$ cat config.mk
export PLATFORM = ihp-sg13g2
export DESIGN_NAME = conv_fma_sequencer_flat
export DESIGN_NICKNAME = d
export VERILOG_FILES = /design/src/rtl/conv_pkg.sv /design/src/rtl/conv_fma_sequencer_if.sv /design/src/rtl/conv_tap_buffer.sv /design/src/rtl/conv_fma_sequencer.sv /design/src/flat_wrapper.sv
export SDC_FILE = /design/constraint.sdc
export NUM_CORES = 2
export LEC_CHECK = 0
export BUFFER_PORTS_ARGS = -buffer_cell sg13g2_buf_2
export CAP_MARGIN = 40
export CORE_ASPECT_RATIO = 0.75
export CORE_MARGIN = 35
export CORE_UTILIZATION = 40
export DETAILED_ROUTE_END_ITERATION = 12
export GPL_TIMING_DRIVEN = 0
export HOLD_SLACK_MARGIN = 0.03
export PLACE_DENSITY = 0.66
export SLEW_MARGIN = 20
export SYNTH_ARGS = -nofsm -noshare
export SYNTH_HDL_FRONTEND = slang
export SYNTH_SLANG_ARGS = --single-unit
$ cat constraint.sdc
create_clock -name clk_i -period 3.5 [get_ports clk_i]
set_input_delay 0.175 -clock clk_i [delete_from_list [all_inputs] [get_ports clk_i]]
set_output_delay 0.175 -clock clk_i [all_outputs]
set_load 0.03 [all_outputs]
$ cat src/rtl/conv_pkg.sv
// rtl/conv_pkg.sv - shared register map, status layout, FSM states and float constants
package conv_pkg;

    localparam logic [31:0] OFF_WEIGHT = 32'h00;
    localparam logic [31:0] OFF_PIXEL  = 32'h04;
    localparam logic [31:0] OFF_BIAS   = 32'h08;
    localparam logic [31:0] OFF_CTRL   = 32'h0C;
    localparam logic [31:0] OFF_STATUS = 32'h10;
    localparam logic [31:0] OFF_RESULT = 32'h14;

    localparam int CTRL_START = 0;
    localparam int CTRL_CLEAR = 1;

    localparam int STAT_BUSY     = 0;
    localparam int STAT_DONE     = 1;
    localparam int STAT_ERR      = 2;
    localparam int STAT_WLOADED  = 3;
    localparam int STAT_WCNT_LSB = 8;
    localparam int STAT_PCNT_LSB = 16;

    typedef enum logic [1:0] {
        S_IDLE,
        S_ISSUE,
        S_WAIT,
        S_DONE
    } state_e;

    localparam logic [31:0] FP_ONE = 32'h3F800000;
    localparam logic [31:0] FP_TWO = 32'h40000000;

endpackage

$ cat src/rtl/conv_fma_sequencer_if.sv
// rtl/conv_fma_sequencer_if.sv - device bus between the CPU side and the sequencer
interface conv_fma_sequencer_if #(
    parameter int XLEN = 32
);
    logic            en_i;
    logic            we_i;
    logic [XLEN-1:0] addr_i;
    logic [XLEN-1:0] data_i;
    logic            ready_o;
    logic [XLEN-1:0] data_o;

    modport master (
        output en_i, we_i, addr_i, data_i,
        input  ready_o, data_o
    );

    modport slave (
        input  en_i, we_i, addr_i, data_i,
        output ready_o, data_o
    );
endinterface

$ cat src/rtl/conv_tap_buffer.sv
// rtl/conv_tap_buffer.sv - weight/pixel register files with write pointers and indexed read
module conv_tap_buffer #(
    parameter int XLEN  = 32,
    parameter int TAPS  = 25,
    parameter int CNT_W = 5
) (
    input  logic             clk_i,
    input  logic             rst_ni,
    input  logic             w_we,
    input  logic             p_we,
    input  logic             clear,
    input  logic             p_rst,
    input  logic [XLEN-1:0]  wdata,
    input  logic [CNT_W-1:0] rd_idx,
    output logic [XLEN-1:0]  w_rd,
    output logic [XLEN-1:0]  p_rd,
    output logic [CNT_W-1:0] wcnt,
    output logic [CNT_W-1:0] pcnt,
    output logic             w_loaded,
    output logic             p_full
);
    localparam logic [CNT_W-1:0] LAST   = CNT_W'(TAPS - 1);
    localparam logic [CNT_W-1:0] TAPS_C = CNT_W'(TAPS);

    logic [XLEN-1:0] w_mem [TAPS];
    logic [XLEN-1:0] p_mem [TAPS];

    assign p_full = (pcnt == TAPS_C);

    always_ff @(posedge clk_i or negedge rst_ni) begin
        if (!rst_ni) begin
            wcnt     <= '0;
            pcnt     <= '0;
            w_loaded <= 1'b0;
        end else if (clear || p_rst) begin
            if (clear) wcnt <= '0;
            pcnt <= '0;
        end else begin
            if (w_we) begin
                if (wcnt == LAST) begin
                    wcnt     <= '0;
                    w_loaded <= 1'b1;
                end else begin
                    wcnt <= wcnt + 1'b1;
                end
            end
            // A full pixel file drops the write; the top flags the error.
            if (p_we && !p_full) pcnt <= pcnt + 1'b1;
        end
    end

    // Storage is not reset: the counters and w_loaded gate every use of it.
    always_ff @(posedge clk_i) begin
        if (w_we) w_mem[wcnt] <= wdata;
        if (p_we && !p_full) p_mem[pcnt] <= wdata;
    end

    assign w_rd = (rd_idx < TAPS_C) ? w_mem[rd_idx] : '0;
    assign p_rd = (rd_idx < TAPS_C) ? p_mem[rd_idx] : '0;

endmodule

$ cat src/rtl/conv_fma_sequencer.sv
// rtl/conv_fma_sequencer.sv - MMIO controller chaining TAPS fused multiply-adds per window
module conv_fma_sequencer
    import conv_pkg::*;
#(
    parameter int              XLEN      = 32,
    parameter logic [XLEN-1:0] BASE_ADDR = 32'hC4300000,
    parameter int              TAPS      = 25,
    parameter int              TIMEOUT   = 64
) (
    input  logic                clk_i,
    input  logic                rst_ni,
    conv_fma_sequencer_if.slave bus,
    output logic                fma_valid_o,
    output logic [XLEN-1:0]     fma_a_o,
    output logic [XLEN-1:0]     fma_b_o,
    output logic [XLEN-1:0]     fma_c_o,
    input  logic                fma_res_valid_i,
    input  logic [XLEN-1:0]     fma_res_i,
    output logic                irq_o
);
    localparam int               CNT_W    = $clog2(TAPS + 1);
    localparam int               TIM_W    = $clog2(TIMEOUT + 1);
    localparam logic [CNT_W-1:0] LAST     = CNT_W'(TAPS - 1);
    localparam logic [TIM_W-1:0] TIM_LAST = TIM_W'(TIMEOUT - 1);

    state_e           state;
    logic             busy, done, err;
    logic [CNT_W-1:0] idx, rd_idx;
    logic [TIM_W-1:0] timer;
    logic [XLEN-1:0]  bias, result;

    logic [XLEN-1:0]  off;
    logic             wr_ok, w_we, p_we, bias_we, ctrl_we, clear, p_rst, timed_out;
    logic [XLEN-1:0]  w_rd, p_rd;
    logic [CNT_W-1:0] wcnt, pcnt;
    logic             w_loaded, p_full;
    logic [XLEN-1:0]  status_word, rd_word;

    assign off     = bus.addr_i - BASE_ADDR;
    assign wr_ok   = bus.en_i && bus.we_i && !busy;
    assign w_we    = wr_ok && (off == OFF_WEIGHT);
    assign p_we    = wr_ok && (off == OFF_PIXEL);
    assign bias_we = wr_ok && (off == OFF_BIAS);
    assign ctrl_we = wr_ok && (off == OFF_CTRL);
    assign clear   = ctrl_we && bus.data_i[CTRL_CLEAR];

    assign timed_out = (state == S_WAIT) && !fma_res_valid_i && (timer == TIM_LAST);
    assign p_rst     = (state == S_DONE) || timed_out;

    // Operands are registered one step ahead, so the read port looks at the next tap.
    assign rd_idx = (state == S_IDLE) ? '0 : idx + 1'b1;

    conv_tap_buffer #(
        .XLEN  (XLEN),
        .TAPS  (TAPS),
        .CNT_W (CNT_W)
    ) u_taps (
        .clk_i    (clk_i),
        .rst_ni   (rst_ni),
        .w_we     (w_we),
        .p_we     (p_we),
        .clear    (clear),
        .p_rst    (p_rst),
        .wdata    (bus.data_i),
        .rd_idx   (rd_idx),
        .w_rd     (w_rd),
        .p_rd     (p_rd),
        .wcnt     (wcnt),
        .pcnt     (pcnt),
        .w_loaded (w_loaded),
        .p_full   (p_full)
    );

    always_comb begin
        status_word = '0;
        status_word[STAT_BUSY]    = busy;
        status_word[STAT_DONE]    = done;
        status_word[STAT_ERR]     = err;
        status_word[STAT_WLOADED] = w_loaded;
        status_word[STAT_WCNT_LSB +: 5] = 5'(wcnt);
        status_word[STAT_PCNT_LSB +: 5] = 5'(pcnt);
    end

    always_comb begin
        rd_word = '0;
        if (off == OFF_STATUS)      rd_word = status_word;
        else if (off == OFF_RESULT) rd_word = result;
    end

    always_ff @(posedge clk_i or negedge rst_ni) begin
        if (!rst_ni) begin
            bus.ready_o <= 1'b0;
            bus.data_o  <= '0;
        end else begin
            bus.ready_o <= bus.en_i;
            bus.data_o  <= (bus.en_i && !bus.we_i) ? rd_word : '0;
        end
    end

    always_ff @(posedge clk_i or negedge rst_ni) begin
        if (!rst_ni) begin
            state       <= S_IDLE;
            busy        <= 1'b0;
            done        <= 1'b0;
            err         <= 1'b0;
            idx         <= '0;
            timer       <= '0;
            bias        <= '0;
            result      <= '0;
            fma_valid_o <= 1'b0;
            fma_a_o     <= '0;
            fma_b_o     <= '0;
            fma_c_o     <= '0;
        end else begin
            if (bias_we) bias <= bus.data_i;
            if (p_we && p_full) err <= 1'b1;

            case (state)
                S_IDLE: begin
                    if (ctrl_we) begin
                        if (clear) begin
                            done <= 1'b0;
                            err  <= 1'b0;
                        end
                        // CLEAR empties the pixel file first, so a combined START must fail.
                        if (bus.data_i[CTRL_START]) begin
                            if (w_loaded && p_full && !clear) begin
                                fma_valid_o <= 1'b1;
                                fma_a_o     <= w_rd;
                                fma_b_o     <= p_rd;
                                fma_c_o     <= bias;
                                idx         <= '0;
                                busy        <= 1'b1;
                                done        <= 1'b0;
                                err         <= 1'b0;
                                state       <= S_ISSUE;
                            end else begin
                                err <= 1'b1;
                            end
                        end
                    end
                end

                S_ISSUE: begin
                    fma_valid_o <= 1'b0;
                    timer       <= '0;
                    state       <= S_WAIT;
                end

                S_WAIT: begin
                    if (fma_res_valid_i) begin
                        fma_c_o <= fma_res_i;
                        if (idx == LAST) begin
                            state <= S_DONE;
                        end else begin
                            idx         <= idx + 1'b1;
                            fma_valid_o <= 1'b1;
                            fma_a_o     <= w_rd;
                            fma_b_o     <= p_rd;
                            state       <= S_ISSUE;
                        end
                    end else if (timer == TIM_LAST) begin
                        err   <= 1'b1;
                        busy  <= 1'b0;
                        state <= S_IDLE;
                    end else begin
                        timer <= timer + 1'b1;
                    end
                end

                S_DONE: begin
                    result <= fma_c_o;
                    done   <= 1'b1;
                    busy   <= 1'b0;
                    state  <= S_IDLE;
                end

                default: state <= S_IDLE;
            endcase
        end
    end

    assign irq_o = done;

endmodule

$ cat src/flat_wrapper.sv
// flat-port wrapper written by rule: the top's interface ports become plain ports
module conv_fma_sequencer_flat import conv_pkg::*;
#(
    parameter int              XLEN      = 32,
    parameter logic [XLEN-1:0] BASE_ADDR = 32'hC4300000,
    parameter int              TAPS      = 25,
    parameter int              TIMEOUT   = 64
)
  (clk_i, rst_ni, fma_valid_o, fma_a_o, fma_b_o, fma_c_o, fma_res_valid_i, fma_res_i, irq_o, bus_en_i, bus_we_i, bus_addr_i, bus_data_i, bus_ready_o, bus_data_o);
  conv_fma_sequencer_if #(.XLEN(XLEN)) bus_i ();
  input  logic clk_i;
  input  logic rst_ni;
  output logic fma_valid_o;
  output logic [XLEN-1:0] fma_a_o;
  output logic [XLEN-1:0] fma_b_o;
  output logic [XLEN-1:0] fma_c_o;
  input  logic fma_res_valid_i;
  input  logic [XLEN-1:0] fma_res_i;
  output logic irq_o;
  input wire logic [$bits(bus_i.en_i)-1:0] bus_en_i;
  input wire logic [$bits(bus_i.we_i)-1:0] bus_we_i;
  input wire logic [$bits(bus_i.addr_i)-1:0] bus_addr_i;
  input wire logic [$bits(bus_i.data_i)-1:0] bus_data_i;
  output wire logic [$bits(bus_i.ready_o)-1:0] bus_ready_o;
  output wire logic [$bits(bus_i.data_o)-1:0] bus_data_o;
  assign bus_i.en_i = bus_en_i;
  assign bus_i.we_i = bus_we_i;
  assign bus_i.addr_i = bus_addr_i;
  assign bus_i.data_i = bus_data_i;
  assign bus_ready_o = bus_i.ready_o;
  assign bus_data_o = bus_i.data_o;
  conv_fma_sequencer #(.XLEN(XLEN), .BASE_ADDR(BASE_ADDR), .TAPS(TAPS), .TIMEOUT(TIMEOUT)) u_core (.clk_i(clk_i), .rst_ni(rst_ni), .bus(bus_i), .fma_valid_o(fma_valid_o), .fma_a_o(fma_a_o), .fma_b_o(fma_b_o), .fma_c_o(fma_c_o), .fma_res_valid_i(fma_res_valid_i), .fma_res_i(fma_res_i), .irq_o(irq_o));
endmodule
==> Implementation_results.wiki <==
{| class="wikitable"
! Metric !! Value
|-
| Register bit count reported by yosys || 1822
|-
| Tapcell count || 0
|-
| Worst-path fanout max || 8
|-
| Most frequently used flop master after synthesis || sg13g2_dfrbpq_1
|-
| Synth cell count leaders || sg13g2_mux2_1, sg13g2_dfrbpq_1, sg13g2_buf_1
|-
| Final worst clock skew || 0.0157 ns
|-
| Number of clock sinks || 1822
|-
| Min Tclk post-route || 3.63 ns
|-
| Post-CTS Setup Bufs || 0
|-
| Post-route setup slack || -0.130 ns
|-
| Share of final-layout standard cells stronger than drive strength 1 || 10.1%
|-
| Initial core utilization || 40.3%
|-
| Number of antenna violations at the first check in global routing || 37
|-
| Final setup vio count || 8
|-
| Class of the tightest hold or removal check || input port to register
|-
| Reg2Reg Depth || 14
|-
| Number of standard-cell rows in the floorplan || 142
|-
| Syn Std Cell Area || 156000 µm²
|-
| Max-fanout violation count || 3
|-
| Routed via count || 67100
|-
| Placeable core area || 387000 µm²
|-
| Setup crit end kind || register
|-
| Post-route clock period utilization || 104%
|-
| Vias in the first global route || 66500
|-
| Cts bufs inserted || 301
|-
| Type of the setup path with the least slack || register to register
|-
| Max H-tree Level || 6
|-
| Post-route Metal2 wirelength || 213000 µm
|-
| Req. time, crit path || 3.79 ns
|-
| Arrival time at the worst endpoint || 3.92 ns
|-
| Mean Syn Cell Area || 22.8 µm²
|-
| Leakage power summed over all cells || 13700 nW
|-
| Total power || 59.8 mW
|-
| Count of unique library cells instantiated by Yosys || 37
|-
| DRT Wirelength || 555000 µm
|-
| Post-layout net count || 9774
|-
| Bufs on Longest Clock Path || 4
|-
| DR vias/cell || 6.90
|-
| Post-synth top area cell || sg13g2_dfrbpq_1
|-
| # fillers || 20800
|-
| Die Width || 791 µm
|-
| Cell types occupying the most area after synthesis || sg13g2_dfrbpq_1, sg13g2_mux2_1, sg13g2_a221oi_1, sg13g2_buf_1, sg13g2_o21ai_1
|-
| Post-detailed-placement cell area || 174000 µm²
|-
| Max cap viols || 0
|-
| Number of optimization iterations in the first detailed-route pass || 5
|-
| Metal4 routed wirelength || 40200 µm
|-
| Power per cell area || 314 nW/µm²
|-
| Worst slew pin tran || 0.886 ns
|-
| Worst hold path startpoint || bus_data_i[27]
|-
| Number of port buffers || 198
|-
| Final std cell area, no fill || 190000 µm²
|-
| Estimated wirelength of the detail-placed design || 456000 µm
|-
| ANT nets after route || 0
|-
| Result of the run || finished, violations left
|-
| Share of Yosys cell area claimed by the top area cell type || 57.2%
|-
| Post-Syn Instances || 6860
|-
| Metal3 WL || 281000 µm
|-
| Overflow left after global routing || 0
|-
| Crit path launch type || register
|-
| Die Y-Extent || 611 µm
|-
| Wire length of the first global-routing pass || 718000 µm
|-
| RSZ-0062 raised after global routing || yes
|-
| RR Endpoint || u_core.fma_a_o[17]
|-
| Slack of the worst reg-to-reg path || -0.13 ns
|-
| Non-filler cells in the finished layout || 9716
|-
| Later-pin clock latency in the skew report || 0.43 ns
|-
| Failing checks || fanout limit, setup timing
|-
| Placed Cells incl. Taps || 9329
|-
| Buffer type at the clock tree root || sg13g2_buf_16
|-
| Max-slew headroom || 64.7%
|-
| Worst Hold End || u_core.u_taps.p_mem[2][27]
|-
| Setup TNS || -0.465 ns
|-
| Startpoint of the worst-slack reg-to-reg timing path || u_core.idx[0]
|-
| Highest ir drop seen on vdd || 13.4 mV
|-
| Pre-CTS setup slack || -0.386 ns
|-
| Maximum operating frequency || 275 MHz
|-
| Count of yosys warnings during synthesis || 1
|-
| Final routed DRC violation total || 0
|-
| WL per Instance || 57.1 µm
|-
| CTS clk-pin slew, worst paths || 0.03 ns
|-
| Worst Hold Depth || 2
|-
| Post-synthesis sequential area ratio || 57.2%
|-
| Number of DRC markers in iteration 0 || 6273
|-
| Maximum number of pins on one net before global-route repair || 9
|-
| Hold Violations, Final || 0
|-
| Weighted congestion at the end of routability-driven global placement || 0.573
|-
| DIE AREA || 483000 µm²
|-
| I/O pin count || 232
|-
| Clock tree from TritonCTS || done
|-
| Area delta synth->final || 21.9%
|-
| Most used standard cell by instance count after synthesis || sg13g2_mux2_1
|-
| Fin. max-slew vios || 0
|-
| Combined global-route utilization of all metal layers || 14.2%
|}
where the power goes:
group | switching [mW] | internal [mW] | total, mW
Combinational | 7.09 | 2.65 | 9.74
Clock | 7.08 | 13.7 | 20.8
Sequential | 0.328 | 29.0 | 29.3
Total | 14.5 | 45.3 | 59.8
stage by stage:
step | utilization, % | hold slack [ns]
final | 49.1 | 0.153
after global routing | 49.1 | 0.0546
after CTS | 49.1 | 0.0343
after detailed placement | 45.1 | 0.266
after global placement | 43.8 | 0.263
after floorplan | - | 0.207
worst max path at each step:
stage,end,from,cells after the start
floorplan,u_core.u_taps.p_mem[5][11],bus_addr_i[14],11
global placement,u_core.fma_b_o[23],rst_ni,1
detailed placement,u_core.fma_b_o[17],u_core.idx[1],16
CTS,u_core.fma_a_o[13],u_core.idx[2],14
global route,u_core.fma_a_o[14],u_core.state[0],15
finish,u_core.fma_a_o[17],u_core.idx[0],14
state kept, by name, indices dropped and copies added (netlist names), 2 cells and up:
name and count:
u_core.u_taps.pcnt 5, u_core.state 2, u_core.fma_c_o 32, u_core.u_taps.w_mem 800, u_core.timer 7, u_core.bus.data_o 32
u_core.fma_b_o 32, u_core.u_taps.p_mem 800, u_core.result 32, u_core.bias 32, u_core.u_taps.wcnt 5, u_core.fma_a_o 32
u_core.idx 5
per-layer routing:
| layer | track usage, % | share of wire (%) | up-vias |
|---|---|---|---|
| Metal4 | 1.60 | 7.2 | 484 |
| Metal3 | 26.6 | 51 | 3744 |
| Metal1 | - | - | 30100 |
| Metal2 | 26.7 | 38 | 32700 |
| Metal5 | 1.72 | 3.7 | - |
critical path: stages (launching register included):
cell and delay [ns]:
sg13g2_dfrbpq_1 0.23, sg13g2_buf_4 0.15, sg13g2_buf_4 0.12, sg13g2_buf_1 0.28, sg13g2_inv_1 0.12, sg13g2_buf_2 0.15, sg13g2_buf_1 0.27, sg13g2_nor2_1 0.11
sg13g2_buf_2 0.20, sg13g2_buf_2 0.27, sg13g2_buf_1 0.37, sg13g2_a221oi_1 0.19, sg13g2_a221oi_1 0.59, sg13g2_o21ai_1 0.30, sg13g2_o21ai_1 0.13
placed cells by master, fill, tap and decap left out, drive strengths merged, types with 10 or more instances in the layout:
cell type    instances
a21o               103
a21oi              282
a221oi             262
a22oi               99
and2                92
and3                11
antennanp           15
buf               1985
dfrbpq            1822
dlygate4sd3         41
inv                 42
mux2              2052
nand2              344
nand2b             120
nand3              244
nand4               20
nor2               129
nor2b               10
nor3                43
nor4                14
o21ai              302
or2                 39
tiehi             1600
xnor2               12
cell families after synthesis:
group                     after synthesis  synth area share (%)
other                                   1               0.00465
DFF                                  1822                  57.2
buffers and inverters                 826                  5.38
AOI/OAI and AO/OA                    1048                  7.36
muxes                                2055                  23.9
and+or+nand+nor                      1095                  6.02
xor gates and xnor gates               13                 0.121
what timing repair did:
action                                 in CTS  in global routing
endpoints found under the hold margin      47                  0
pin swaps                                   4                  2
setup endpoints to repair                  50                 19
hold buffers                               41                  0
gates resized for setup                    11                  9
final cells by class:
class | instances | area, µm² | area share [%]
Sequential cell | 1822 | 89300 | 46.9
Clock buffer | 329 | 14900 | 7.85
Multi-Input combinational cell | 4211 | 58400 | 30.7
Tie cell | 1600 | 11600 | 6.11
Buffer | 786 | 8180 | 4.30
Clock inverter | 2 | 10.9 | 0.00572
Timing Repair Buffer | 911 | 7490 | 3.94
Inverter | 40 | 221 | 0.116
Antenna cell | 15 | 81.6 | 0.0429
Power figures use the tool's default switching activity.
